`src/rtl/merge_run_feeder_if.sv`:
```
// Lane stream and merger-FIFO signals for merge_run_feeder.
// slave: the feeder side; master: the sources/FIFOs side.
interface merge_run_feeder_if #(
  parameter int W = 64
);
  logic [W-1:0] i_src_1_data;
  logic [W-1:0] i_src_2_data;
  logic         i_src_1_valid;
  logic         i_src_2_valid;
  logic         o_src_1_ready;
  logic         o_src_2_ready;
  logic [W-1:0] o_fifo_1_item;
  logic [W-1:0] o_fifo_2_item;
  logic         o_fifo_1_write;
  logic         o_fifo_2_write;
  logic         i_fifo_1_full;
  logic         i_fifo_2_full;

  modport slave (
    input  i_src_1_data, i_src_2_data, i_src_1_valid, i_src_2_valid,
    input  i_fifo_1_full, i_fifo_2_full,
    output o_src_1_ready, o_src_2_ready,
    output o_fifo_1_item, o_fifo_2_item, o_fifo_1_write, o_fifo_2_write
  );

  modport master (
    output i_src_1_data, i_src_2_data, i_src_1_valid, i_src_2_valid,
    output i_fifo_1_full, i_fifo_2_full,
    input  o_src_1_ready, o_src_2_ready,
    input  o_fifo_1_item, o_fifo_2_item, o_fifo_1_write, o_fifo_2_write
  );
endinterface

```
`src/rtl/merge_run_feeder.sv`:
```
// Feeds pairs of sorted runs into the two merger input FIFOs, appending an
// all-zero terminator per lane per run, and reports job completion.
module merge_run_feeder #(
  parameter int DATA_WIDTH = 32,
  parameter int ITEMS      = 2,
  parameter int LEN_WIDTH  = 16,
  parameter int PAIR_WIDTH = 16
) (
  input  logic                  i_clk,
  input  logic                  i_rst,
  input  logic                  i_start,
  input  logic [LEN_WIDTH-1:0]  i_run_len,
  input  logic [PAIR_WIDTH-1:0] i_num_pairs,
  merge_run_feeder_if.slave     io,
  output logic                  o_busy,
  output logic                  o_done,
  output logic [PAIR_WIDTH-1:0] o_pair_idx,
  output logic                  o_zero_err
);
  localparam int W = DATA_WIDTH * ITEMS;

  typedef enum logic [1:0] {T_IDLE, T_RUN, T_DONE} top_state_e;
  typedef enum logic [1:0] {L_DATA, L_TERM, L_WAIT} lane_state_e;

  top_state_e            state_q, state_d;
  logic [LEN_WIDTH-1:0]  run_len_q, run_len_d;
  logic [PAIR_WIDTH-1:0] num_pairs_q, num_pairs_d;
  logic [PAIR_WIDTH-1:0] pair_idx_q, pair_idx_d;
  logic                  zero_err_q, zero_err_d;

  lane_state_e           lane_q [2];
  lane_state_e           lane_d [2];
  logic [LEN_WIDTH-1:0]  cnt_q  [2];
  logic [LEN_WIDTH-1:0]  cnt_d  [2];

  logic [W-1:0] src_data [2];
  logic [W-1:0] item     [2];
  logic         src_valid[2];
  logic         fifo_full[2];
  logic         ready    [2];
  logic         write    [2];
  logic         zero_hit [2];

  logic                  lane_restart;
  logic [LEN_WIDTH-1:0]  restart_len;
  logic                  both_wait;
  logic [PAIR_WIDTH:0]   next_idx;
  logic                  last_pair;

  // Gather the per-lane interface signals into arrays.
  always_comb begin
    src_data[0]  = io.i_src_1_data;
    src_data[1]  = io.i_src_2_data;
    src_valid[0] = io.i_src_1_valid;
    src_valid[1] = io.i_src_2_valid;
    fifo_full[0] = io.i_fifo_1_full;
    fifo_full[1] = io.i_fifo_2_full;
  end

  assign io.o_src_1_ready  = ready[0];
  assign io.o_src_2_ready  = ready[1];
  assign io.o_fifo_1_item  = item[0];
  assign io.o_fifo_2_item  = item[1];
  assign io.o_fifo_1_write = write[0];
  assign io.o_fifo_2_write = write[1];

  assign o_busy     = (state_q != T_IDLE);
  assign o_done     = (state_q == T_DONE);
  assign o_pair_idx = pair_idx_q;
  assign o_zero_err = zero_err_q;

  assign both_wait = (lane_q[0] == L_WAIT) && (lane_q[1] == L_WAIT);
  assign next_idx  = {1'b0, pair_idx_q} + (PAIR_WIDTH+1)'(1);
  // Compare in PAIR_WIDTH+1 bits so a zero pair count counts as "last".
  assign last_pair = (next_idx >= {1'b0, num_pairs_q});

  // Lane FSMs: combinational forwarding, word counting and terminator write.
  always_comb begin
    for (int unsigned l = 0; l < 2; l++) begin
      lane_d[l]   = lane_q[l];
      cnt_d[l]    = cnt_q[l];
      ready[l]    = 1'b0;
      write[l]    = 1'b0;
      item[l]     = '0;
      zero_hit[l] = 1'b0;
      case (lane_q[l])
        L_DATA: begin
          ready[l] = !fifo_full[l];
          item[l]  = src_data[l];
          if (src_valid[l] && !fifo_full[l]) begin
            write[l]    = 1'b1;
            cnt_d[l]    = cnt_q[l] + LEN_WIDTH'(1);
            zero_hit[l] = (src_data[l] == '0);
            if (cnt_q[l] + LEN_WIDTH'(1) == run_len_q) lane_d[l] = L_TERM;
          end
        end
        L_TERM: begin
          write[l] = !fifo_full[l];
          if (!fifo_full[l]) lane_d[l] = L_WAIT;
        end
        default: ;
      endcase
      if (lane_restart) begin
        cnt_d[l]  = '0;
        lane_d[l] = (restart_len == '0) ? L_TERM : L_DATA;
      end
    end
  end

  // Top FSM: job start, pair barrier and completion.
  always_comb begin
    state_d      = state_q;
    run_len_d    = run_len_q;
    num_pairs_d  = num_pairs_q;
    pair_idx_d   = pair_idx_q;
    zero_err_d   = zero_err_q | zero_hit[0] | zero_hit[1];
    lane_restart = 1'b0;
    restart_len  = run_len_q;
    case (state_q)
      T_IDLE: begin
        if (i_start) begin
          run_len_d    = i_run_len;
          num_pairs_d  = i_num_pairs;
          pair_idx_d   = '0;
          zero_err_d   = 1'b0;
          restart_len  = i_run_len;
          // An empty job passes through RUN with both lanes parked in WAIT,
          // which places the done pulse two cycles after start.
          lane_restart = (i_num_pairs != '0);
          state_d      = T_RUN;
        end
      end
      T_RUN: begin
        if (both_wait) begin
          if (last_pair) begin
            state_d = T_DONE;
          end else begin
            pair_idx_d   = next_idx[PAIR_WIDTH-1:0];
            lane_restart = 1'b1;
          end
        end
      end
      T_DONE: state_d = T_IDLE;
      default: state_d = T_IDLE;
    endcase
  end

  // State registers with synchronous reset.
  always_ff @(posedge i_clk) begin
    if (i_rst) begin
      state_q     <= T_IDLE;
      run_len_q   <= '0;
      num_pairs_q <= '0;
      pair_idx_q  <= '0;
      zero_err_q  <= 1'b0;
      for (int unsigned l = 0; l < 2; l++) begin
        lane_q[l] <= L_WAIT;
        cnt_q[l]  <= '0;
      end
    end else begin
      state_q     <= state_d;
      run_len_q   <= run_len_d;
      num_pairs_q <= num_pairs_d;
      pair_idx_q  <= pair_idx_d;
      zero_err_q  <= zero_err_d;
      for (int unsigned l = 0; l < 2; l++) begin
        lane_q[l] <= lane_d[l];
        cnt_q[l]  <= cnt_d[l];
      end
    end
  end
endmodule
```
`src/flat_wrapper.sv`:
```
// flat-port wrapper written by rule: the top's interface ports become plain ports
module merge_run_feeder_flat 
#(
  parameter int DATA_WIDTH = 32,
  parameter int ITEMS      = 2,
  parameter int LEN_WIDTH  = 16,
  parameter int PAIR_WIDTH = 16
)
  (i_clk, i_rst, i_start, i_run_len, i_num_pairs, o_busy, o_done, o_pair_idx, o_zero_err, io_i_src_1_data, io_i_src_2_data, io_i_src_1_valid, io_i_src_2_valid, io_i_fifo_1_full, io_i_fifo_2_full, io_o_src_1_ready, io_o_src_2_ready, io_o_fifo_1_item, io_o_fifo_2_item, io_o_fifo_1_write, io_o_fifo_2_write);
  merge_run_feeder_if io_i ();
  input  logic i_clk;
  input  logic i_rst;
  input  logic i_start;
  input  logic [LEN_WIDTH-1:0] i_run_len;
  input  logic [PAIR_WIDTH-1:0] i_num_pairs;
  output logic o_busy;
  output logic o_done;
  output logic [PAIR_WIDTH-1:0] o_pair_idx;
  output logic o_zero_err;
  input wire logic [$bits(io_i.i_src_1_data)-1:0] io_i_src_1_data;
  input wire logic [$bits(io_i.i_src_2_data)-1:0] io_i_src_2_data;
  input wire logic [$bits(io_i.i_src_1_valid)-1:0] io_i_src_1_valid;
  input wire logic [$bits(io_i.i_src_2_valid)-1:0] io_i_src_2_valid;
  input wire logic [$bits(io_i.i_fifo_1_full)-1:0] io_i_fifo_1_full;
  input wire logic [$bits(io_i.i_fifo_2_full)-1:0] io_i_fifo_2_full;
  output wire logic [$bits(io_i.o_src_1_ready)-1:0] io_o_src_1_ready;
  output wire logic [$bits(io_i.o_src_2_ready)-1:0] io_o_src_2_ready;
  output wire logic [$bits(io_i.o_fifo_1_item)-1:0] io_o_fifo_1_item;
  output wire logic [$bits(io_i.o_fifo_2_item)-1:0] io_o_fifo_2_item;
  output wire logic [$bits(io_i.o_fifo_1_write)-1:0] io_o_fifo_1_write;
  output wire logic [$bits(io_i.o_fifo_2_write)-1:0] io_o_fifo_2_write;
  assign io_i.i_src_1_data = io_i_src_1_data;
  assign io_i.i_src_2_data = io_i_src_2_data;
  assign io_i.i_src_1_valid = io_i_src_1_valid;
  assign io_i.i_src_2_valid = io_i_src_2_valid;
  assign io_i.i_fifo_1_full = io_i_fifo_1_full;
  assign io_i.i_fifo_2_full = io_i_fifo_2_full;
  assign io_o_src_1_ready = io_i.o_src_1_ready;
  assign io_o_src_2_ready = io_i.o_src_2_ready;
  assign io_o_fifo_1_item = io_i.o_fifo_1_item;
  assign io_o_fifo_2_item = io_i.o_fifo_2_item;
  assign io_o_fifo_1_write = io_i.o_fifo_1_write;
  assign io_o_fifo_2_write = io_i.o_fifo_2_write;
  merge_run_feeder #(.DATA_WIDTH(DATA_WIDTH), .ITEMS(ITEMS), .LEN_WIDTH(LEN_WIDTH), .PAIR_WIDTH(PAIR_WIDTH)) u_core (.i_clk(i_clk), .i_rst(i_rst), .i_start(i_start), .i_run_len(i_run_len), .i_num_pairs(i_num_pairs), .io(io_i), .o_busy(o_busy), .o_done(o_done), .o_pair_idx(o_pair_idx), .o_zero_err(o_zero_err));
endmodule
```
`config.mk`:
```
export PLATFORM = ihp-sg13g2
export DESIGN_NAME = merge_run_feeder_flat
export DESIGN_NICKNAME = d
export VERILOG_FILES = /design/src/rtl/merge_run_feeder_if.sv /design/src/rtl/merge_run_feeder.sv /design/src/flat_wrapper.sv
export SDC_FILE = /design/constraint.sdc
export NUM_CORES = 1
export LEC_CHECK = 0
export ABC_AREA = 1
export BUFFER_PORTS_ARGS = -buffer_cell sg13g2_buf_4
export CAP_MARGIN = 25
export CORE_MARGIN = 35
export CORE_UTILIZATION = 50
export CTS_CLUSTER_SIZE = 6
export DETAILED_ROUTE_END_ITERATION = 6
export HOLD_SLACK_MARGIN = 0.1
export PLACE_DENSITY_LB_ADDON = 0.05
export SETUP_SLACK_MARGIN = 0.15
export SLEW_MARGIN = 0
export SYNTH_ARGS = -nofsm -noshare
export SYNTH_HDL_FRONTEND = slang
export SYNTH_SLANG_ARGS = --single-unit
```
`constraint.sdc`:
```
create_clock -name i_clk -period 2.7 [get_ports i_clk]
set_input_delay 0.405 -clock i_clk [delete_from_list [all_inputs] [get_ports i_clk]]
set_output_delay 0.405 -clock i_clk [all_outputs]
set_load 0.02 [all_outputs]
```
==> results.cfg, run 1 <==
[floorplanning]
row_count = 39
start_util_pct = 52.32
design.die.area_mm2 = 0.05015
die_w_um = 223.9
taps = 0
die_h_um = 223.9
core_area_mm2 = 0.02264
io_pins = 318

[place]
hpwl_mm = 37.40
place_congestion = 0.6757
pre_cts_ws_ns = 0.1896
port_buffers = 317
dpl.cell_count = 1387

[cells_and_area]
n_fill_cell = 1008
area_growth_pct = 51.44
diodes = 0
final_cells = 1429
finalNetCount = 1589
layout-drive-gt1-share_pct = 26.73

[critical_path]
timing.critical_path.buf_inv = 3
cp_slowest_cell = dfrbpq_1
reg2reg_from = u_core.o_pair_idx[0]
crit_required_ns = 2.88
critPathMostFrequentCell = nand2_2
path_class = register to register
critical_path.top_delay_family = simple AND/OR/NAND/NOR gates
startpoint = u_core.o_pair_idx[0]
cp-start-kind = register
path_cells = nand2_2, nor2_2, nand3_1, nor2_2, nand4_1, buf_2, nor2_2, nand2_2, nor2_2, nand3_1, xnor2_1, a21oi_1, nand2_1, nand2_2, nand2_2, nand2_2, nand3_1, buf_1, buf_2, nor2_1, nor3_2
critPathArrivalTime_ns = 2.57
crit_path_max_incr_delay_ns = 0.26
critPathMaxFanout = 8
end_kind = register

[sta]
period_share_pct = 88.47
hold_violations = 0
drv_fanout = 1
holdWs_ns = 0.2855
max_freq_ghz = 0.4186
fin_setup_tns_ns = 0
maxSlewViolCount = 0
setup_slack_ns = 0.3113
worst_pin_slew_ns = 0.3478
worst_clock_skew_ns = 0.01138
period_minus_slack_ns = 2.389
slew_headroom_pct = 86.13
rsz0062_at_grt = no
setup_violations = 0

[pwr]
leakage_nw = 444.2
p_int_mw = 3.975
power_per_cell_area_mw_per_mm2 = 332.1
power.total_mw = 5.958
ir_drop_v = 0.01279
seq_power_share_pct = 37.5
swShare_pct = 33.28
p_sw_mw = 1.983
pwr-share-clk_pct = 21.9
combPwrFrac_pct = 40.6

[grt]
grt_max_degree = 17
grt-busiest-layer = Metal2
grt.overflow.total = 0
grt.metal2_usage_pct = 28.43
grt_pass1_wl_mm = 59.80
antenna_found_initial = 0
use_metal4_pct = 0.4473
gr-usage-metal3_pct = 15.80
grt.total_usage_pct = 10.83
grt_pass1_vias = 7349

[drt]
routed_wl_mm = 42.73
drc = 0
wl_metal2_mm = 24.13
vias = 7768
first_pass_iters = 5
avgRoutedWirePerCell_um = 29.90
metal3_length_mm = 16.99
route.metal4.wl_mm = 1.596
postRouteAntennaNets = 0
drtIter0Drc = 526
via_per_inst = 5.436

[yosys]
synth_warnings = 1
synth_compound_area_share_pct = 8.438
synth_simple_gate_area_share_pct = 37.40
synth_comb_area_leader = simple AND/OR/NAND/NOR gates
synth-xor-area-share_pct = 6.983
synth-seq-area-share_pct = 35.97
synthMuxAreaShare_pct = 0
synth-seq-cells = 87
synth_area_mm2 = 0.01185
synth_area_per_cell_um2 = 12.19
syn_inst = 972
yosys.cell_types.count = 29
synthFlopType = dfrbpq_1

[job]
maxCapViolCount = 0

[min_path]
hp-start = i_start
min_path_type = input port to register

[clock_network]
cts_tree = built
htreeDepth = 4
ctsLongestPathBuffers = 2
numCtsBuffers = 17
clkLatencyLatePin_ns = 0.30
holdBufCountCts = 0
cts.sinks = 87
cts_root_buf = buf_8
clk_pin_slew_ns = 0.03

[run_status]
status = complete, but fails checks
violations = fanout limit
worst reg2reg max path, stage by stage (launching register included):
cell      delay, ns
dfrbpq_1       0.26
nand2_2        0.08
nor2_2         0.06
nand3_1        0.16
nor2_2         0.09
nand4_1        0.10
buf_2          0.12
nor2_2         0.07
nand2_2        0.09
nor2_2         0.09
nand3_1        0.14
xnor2_1        0.16
a21oi_1        0.09
nand2_1        0.08
nand2_2        0.05
nand2_2        0.06
nand2_2        0.04
nand3_1        0.09
buf_1          0.14
buf_2          0.13
nor2_1         0.10
nor3_2         0.06
metrics by stage:
stage                     util [%]  instance area, um2
final                        79.24               17940
after global routing         79.24               17940
after CTS                    78.73               17830
after detailed placement     75.11               17010
after global placement       75.11               17010
after floorplan                  -               12470
layout make-up:
cell class	count	area (um2)	share of cell area, %
multi-input cells	686	6265	34.92
repair buffers	390	5151	28.71
flip-flops and latches	87	4262	23.75
inverters	153	834.6	4.652
clock buffers	17	749.3	4.176
tie cells	87	631.4	3.519
clock inverters	9	48.99	0.2730
cells by family after synthesis:
group / Yosys count
AO/OA/AOI/OAI: 109
XOR/XNOR: 57
AND/OR/NAND/NOR: 520
flip-flops: 87
other: 1
buffers and inverters: 198
worst paths after layout:
path              depth (start not counted)               endpoint  slack [ns]
setup reg to reg                         21  u_core.o_pair_idx[10]        0.31
setup / recovery                         21  u_core.o_pair_idx[10]        0.31
hold reg to reg                           2    u_core.cnt_q[0][26]        0.30
hold / removal                            2      u_core.o_zero_err        0.29
layout by cell type, fill, tap and decap left out, drive strengths merged, types with 29 or more instances in the layout:
cell	instances
buf	407
nor2	199
inv	162
nand2	123
dfrbpq	87
tiehi	87
a21oi	72
xnor2	48
nor2b	45
nand4	40
nand2b	38
o21ai	36
nand3	29
per-layer routing:
layer | part of all wire [%] | vias to the layer above
Metal4 | 3.7 | 4
Metal1 | - | 3947
Metal5 | 0.033 | -
Metal3 | 40 | 210
Metal2 | 56 | 3607
power by group through the flow:
stage	Combinational [mW]	Clock, mW	Sequential [mW]
5_1_grt	2.62	1.37	2.26
3_5_place_dp	2.34	0	2.24
6_report	2.42	1.31	2.23
4_1_cts	2.37	1.32	2.23
3_3_place_gp	2.31	0	2.24
2_1_floorplan	1.31	0	2.25
flip-flops by register name, indices dropped and copies added (netlist names):
register            count
u_core.o_zero_err       1
u_core.state_q          2
u_core.lane_q           4
u_core.run_len_q       16
u_core.cnt_q           32
u_core.o_pair_idx      16
u_core.num_pairs_q     16
timing repair:
action / CTS / global route
resized for setup: 0 / 4
setup endpoints to repair: 6 / 50
endpoints found under the hold margin: 0 / 0
pin swaps: 0 / 3
setup buffers: 2 / 14
cloned: 0 / 0
synthesized netlist by cell type, types with 4 or more instances:
master | count | share of area, %
nand2_2 | 12 | 1.1
nand3_1 | 29 | 2.2
a21oi_1 | 71 | 5.4
buf_4 | 4 | 0.49
nor3_1 | 12 | 0.92
inv_1 | 152 | 7.0
nand2b_1 | 38 | 2.9
xnor2_1 | 48 | 5.9
xor2_1 | 9 | 1.1
buf_1 | 33 | 2.0
nor4_1 | 21 | 1.9
nor2b_1 | 44 | 3.4
nor2_1 | 182 | 11
nor2_2 | 17 | 1.6
nor3_2 | 9 | 1.2
o21ai_1 | 36 | 2.8
nand4_1 | 40 | 3.7
dfrbpq_1 | 87 | 36
nand2_1 | 111 | 6.8
buf_8 | 8 | 1.6
No activity file was read; power rests on OpenSTA's default activity.
==> run 2, diff against run 1 <==
--- a/config.mk
+++ b/config.mk
@@ -13,7 +13,7 @@
 export CTS_CLUSTER_SIZE = 6
 export DETAILED_ROUTE_END_ITERATION = 6
 export HOLD_SLACK_MARGIN = 0.1
-export PLACE_DENSITY_LB_ADDON = 0.05
+export PLACE_DENSITY_LB_ADDON = 0.08
 export SETUP_SLACK_MARGIN = 0.15
 export SLEW_MARGIN = 0
 export SYNTH_ARGS = -nofsm -noshare
==> results.cfg, run 2 (synthesis gave the netlist of run 1 again) <==
[place]
place_congestion = 0.6695
hpwl_mm = 37.04
dpl.cell_count = 1385
port_buffers = 317
pre_cts_ws_ns = 0.2744

[sta]
hold_violations = 0
period_minus_slack_ns = 2.405
rsz0062_at_grt = no
slew_headroom_pct = 85.54
drv_fanout = 1
max_freq_ghz = 0.4158
setup_slack_ns = 0.2951
setup_violations = 0
maxSlewViolCount = 0
fin_setup_tns_ns = 0
worst_clock_skew_ns = 0.004302
period_share_pct = 89.07
worst_pin_slew_ns = 0.3626
holdWs_ns = 0.2646

[clock_network]
cts.sinks = 87
cts_root_buf = buf_8
numCtsBuffers = 17
clk_pin_slew_ns = 0.03
clkLatencyLatePin_ns = 0.30
ctsLongestPathBuffers = 2
htreeDepth = 4
cts_tree = built

[pwr]
swShare_pct = 33.16
seq_power_share_pct = 37.8
p_int_mw = 3.960
pwr-share-clk_pct = 22.0
power_per_cell_area_mw_per_mm2 = 330.8
p_sw_mw = 1.965
leakage_nw = 435.5
combPwrFrac_pct = 40.2
ir_drop_v = 0.01881

[cells_and_area]
top_register = u_core.cnt_q
layout-drive-gt1-share_pct = 26.83
area_growth_pct = 51.16
layout_common_cells = 320 x buf_4, 181 x nor2_1, 161 x inv_1
diodes = 0
final_cells = 1424
fin_util_pct = 79.09
finalNetCount = 1584
final_common_cell = buf_4
largest_reg_flops = 32

[min_path]
hold_depth = 2
min_path_type = input port to register

[floorplanning]
start_util_pct = 52.32
row_count = 39
die_w_um = 223.9
die_h_um = 223.9
design.die.area_mm2 = 0.05015
taps = 0
io_pins = 318
core_area_mm2 = 0.02264

[critical_path]
r2r.worst_path.cells = 20
path_class = register to register
critPathArrivalTime_ns = 2.57
crit_required_ns = 2.86
critPathMaxFanout = 8
end_kind = register
cp-start-kind = register

[grt]
grt_max_degree = 17
grt.overflow.total = 0
grt_pass1_wl_mm = 58.61
grt.total_usage_pct = 10.61
antenna_found_initial = 0
grt_pass1_vias = 7362
use_metal4_pct = 0.07595
gr-usage-metal3_pct = 15.45
grt.metal2_usage_pct = 28.24
grt-busiest-layer = Metal2

[run_status]
violations = fanout limit
status = complete, but fails checks

[drt]
first_pass_iters = 5
drc = 0
postRouteAntennaNets = 0
routed_wl_mm = 42.11
avgRoutedWirePerCell_um = 29.57
via_per_inst = 5.364
drtIter0Drc = 461
vias = 7638

[job]
maxCapViolCount = 0
## run 2: path summary, 6_finish.rpt
check / endpoint / from / slack, ns
min: u_core.o_pair_idx[0] / i_rst / 0.26
max reg2reg: u_core.o_pair_idx[8] / u_core.o_pair_idx[0] / 0.30
min reg2reg: u_core.cnt_q[0][29] / u_core.cnt_q[0][29] / 0.30
max: u_core.o_pair_idx[8] / u_core.o_pair_idx[0] / 0.30
## run 2: metal layers
layer / routed length (um) / vias to the layer above
Metal1: - / 3930
Metal2: 24200 / 3500
Metal3: 16520 / 204
Metal4: 1342 / 4
Metal5: 40 / -
## run 2: worst max-delay path, cell delays in order (launching register included)
cell and delay, ns:
dfrbpq_1 0.25, nand2_2 0.08, nor2_2 0.06, nand3_1 0.12, nor2_2 0.09, nand4_1 0.21, nor2_2 0.11, nand2_2 0.09
nor2_2 0.08, nand3_1 0.11, xnor2_1 0.16, a21oi_1 0.10, nand2_1 0.09, nand2_2 0.05, nand2_2 0.06, nand2_2 0.05
nand2_2 0.05, nor2_2 0.17, buf_4 0.19, nor2_1 0.04, nor3_1 0.09
## run 2: repair_timing
| item | 4_1_cts | 5_1_grt |
|---|---|---|
| hold endpoints to repair | 0 | 0 |
| setup buffers | 0 | 13 |
| endpoints found under the setup margin | 0 | 48 |
| gates resized for setup | 0 | 2 |
| hold buffers | 0 | 0 |
## run 2: area by class of cell
| type | instances | area [um2] |
|---|---|---|
| Clock buffer | 17 | 749.3 |
| Clock inverter | 9 | 48.99 |
| Fill cell | 1038 | 4734 |
| Inverter | 153 | 834.6 |
| Multi-Input combinational cell | 686 | 6261 |
| Sequential cell | 87 | 4262 |
| Tie cell | 87 | 631.4 |
| Timing Repair Buffer | 385 | 5122 |
## run 2: power groups by stage
stage                     Combinational [mW]  Clock (mW)  Sequential, mW
after floorplan                         1.31           0            2.25
final                                   2.38        1.31            2.24
after global routing                    2.58        1.37            2.27
after detailed placement                2.33           0            2.25
after CTS                               2.35        1.32            2.24
after global placement                  2.30           0            2.25
## run 2: stage by stage
| stage | total power, mW | cell area (um2) |
|---|---|---|
| 2_1_floorplan | 3.569 | 12470 |
| 3_3_place_gp | 4.544 | 16990 |
| 3_5_place_dp | 4.584 | 16990 |
| 4_1_cts | 5.912 | 17790 |
| 5_1_grt | 6.215 | 17910 |
| 6_report | 5.925 | 17910 |
==> run 3, diff against run 2 <==
--- a/config.mk
+++ b/config.mk
@@ -8,6 +8,7 @@
 export ABC_AREA = 1
 export BUFFER_PORTS_ARGS = -buffer_cell sg13g2_buf_4
 export CAP_MARGIN = 25
+export CORE_ASPECT_RATIO = 0.75
 export CORE_MARGIN = 35
 export CORE_UTILIZATION = 50
 export CTS_CLUSTER_SIZE = 6
==> results.cfg, run 3 (synthesis gave the netlist of run 1 again) <==
[run_status]
status = complete, but fails checks
violations = fanout limit

[grt]
grt.total_usage_pct = 11.23
grt_max_degree = 17
grt_pass1_vias = 7667
antenna_found_initial = 0
grt_pass1_wl_mm = 62.04
grt.overflow.total = 0

[floorplanning]
die_w_um = 247.8
start_util_pct = 51.91
row_count = 34
design.die.area_mm2 = 0.05037
io_pins = 318
die_h_um = 203.3
core_area_mm2 = 0.02283
taps = 0

[cells_and_area]
area_growth_pct = 52.24
diodes = 0
top_register = u_core.cnt_q
final_common_cell = buf_4
final_cells = 1433
largest_reg_flops = 32
fin_util_pct = 79.02
n_fill_cell = 1032
layout-drive-gt1-share_pct = 27.56
layout_common_cells = 320 x buf_4, 178 x nor2_1, 161 x inv_1
finalNetCount = 1593

[critical_path]
critical_path.top_delay_family = simple AND/OR/NAND/NOR gates
end_kind = register
crit_required_ns = 2.85
timing.critical_path.buf_inv = 1
critPathArrivalTime_ns = 2.60
path_cells = nand3_1, nand2b_2, nor2b_2, nand4_1, nor2_2, nand3_1, inv_1, nand3_1, nor2b_1, nand2_1, xor2_1, xnor2_1, nand4_1, nor2b_1, nand2_1, nor2b_1
path_class = register to register
critPathMaxFanout = 4
crit_path_max_incr_delay_ns = 0.22
cp-start-kind = register
cp_slowest_cell = dfrbpq_1

[job]
maxCapViolCount = 0

[pwr]
swShare_pct = 33.85
leakage_nw = 445.8
pwr-share-clk_pct = 21.7
p_int_mw = 4.016
p_sw_mw = 2.056
power_per_cell_area_mw_per_mm2 = 336.7
ir_drop_v = 0.008227
seq_power_share_pct = 36.9
combPwrFrac_pct = 41.4

[clock_network]
numCtsBuffers = 17
holdBufCountCts = 0
ctsLongestPathBuffers = 2
clk_pin_slew_ns = 0.03
cts.sinks = 87
htreeDepth = 4
cts_tree = built
clkLatencyLatePin_ns = 0.30
cts_root_buf = buf_8

[sta]
rsz0062_at_grt = yes
period_share_pct = 90.85
worst_clock_skew_ns = 0.006302
period_minus_slack_ns = 2.453
drv_fanout = 1
maxSlewViolCount = 0
fin_setup_tns_ns = 0
setup_violations = 0
hold_violations = 0
max_freq_ghz = 0.4077
worst_pin_slew_ns = 0.3799
slew_headroom_pct = 84.85

[place]
place_congestion = 0.6708
dpl.cell_count = 1388
port_buffers = 317
hpwl_mm = 39.12

[drt]
via_per_inst = 5.463
drc = 0
postRouteAntennaNets = 0
routed_wl_mm = 44.46
avgRoutedWirePerCell_um = 31.02
vias = 7828
first_pass_iters = 5
drtIter0Drc = 589

[min_path]
min_path_type = input port to register
## run 3: area by class of cell
class                      instances  area (um2)  area share [%]
tie                               87       631.4           3.501
clock buffer                      17       749.3           4.154
sequential                        87        4267           23.66
timing repair buffer             394        5227           28.98
clock inverter                     9       48.99          0.2716
multi-input combinational        686        6278           34.81
inverter                         153       834.6           4.627
## run 3: worst register-to-register path, delay by kind of cell (launching register included)
kind	cells	stage delay (ns)
xor gates and xnor gates	2	0.25
and+or+nand+nor	13	1.73
DFF	1	0.22
buffers and inverters	1	0.10
## run 3: repair_timing
action | CTS | global route
setup buffers | 5 | 14
setup endpoints to repair | 36 | 51
pin swaps | 0 | 5
hold endpoints to repair | 0 | 0
gates resized for setup | 1 | 13
## run 3: final timing paths
kind | endpoint | startpoint | slack (ns) | cells past startpoint
worst max-delay path | u_core.lane_q[0][0] | u_core.cnt_q[0][1] | 0.25 | 16
worst min-delay path | u_core.o_pair_idx[9] | i_rst | 0.27 | 2
worst max register to register | u_core.lane_q[0][0] | u_core.cnt_q[0][1] | 0.25 | 16
worst min register to register | u_core.num_pairs_q[1] | u_core.num_pairs_q[1] | 0.30 | 2
## run 3: per-layer routing
layer	global-route usage [%]	up-vias	wire length [um]
Metal5	0.7093	-	756
Metal4	0.8086	30	1995
Metal3	17.48	243	18600
Metal2	26.86	3597	23110
Metal1	-	3958	-
## run 3: metrics by stage
step / total power, mW / cell area (um2) / hold slack [ns] / setup slack, ns
2_1_floorplan: 3.569 / 12470 / 0.2661 / 0.5974
3_3_place_gp: 4.584 / 17010 / 0.2875 / 0.2218
3_5_place_dp: 4.636 / 17010 / 0.2930 / 0.08490
4_1_cts: 6.014 / 17880 / 0.2611 / 0.1511
5_1_grt: 6.361 / 18040 / 0.2581 / 0.08552
6_report: 6.072 / 18040 / 0.2705 / 0.2471
## run 3: power groups by stage
stage / Clock (mW) / Combinational, mW / Sequential (mW)
finish: 1.32 / 2.52 / 2.24
detailed placement: 0 / 2.39 / 2.25
CTS: 1.32 / 2.45 / 2.24
floorplan: 0 / 1.31 / 2.25
global placement: 0 / 2.34 / 2.25
global route: 1.37 / 2.72 / 2.27
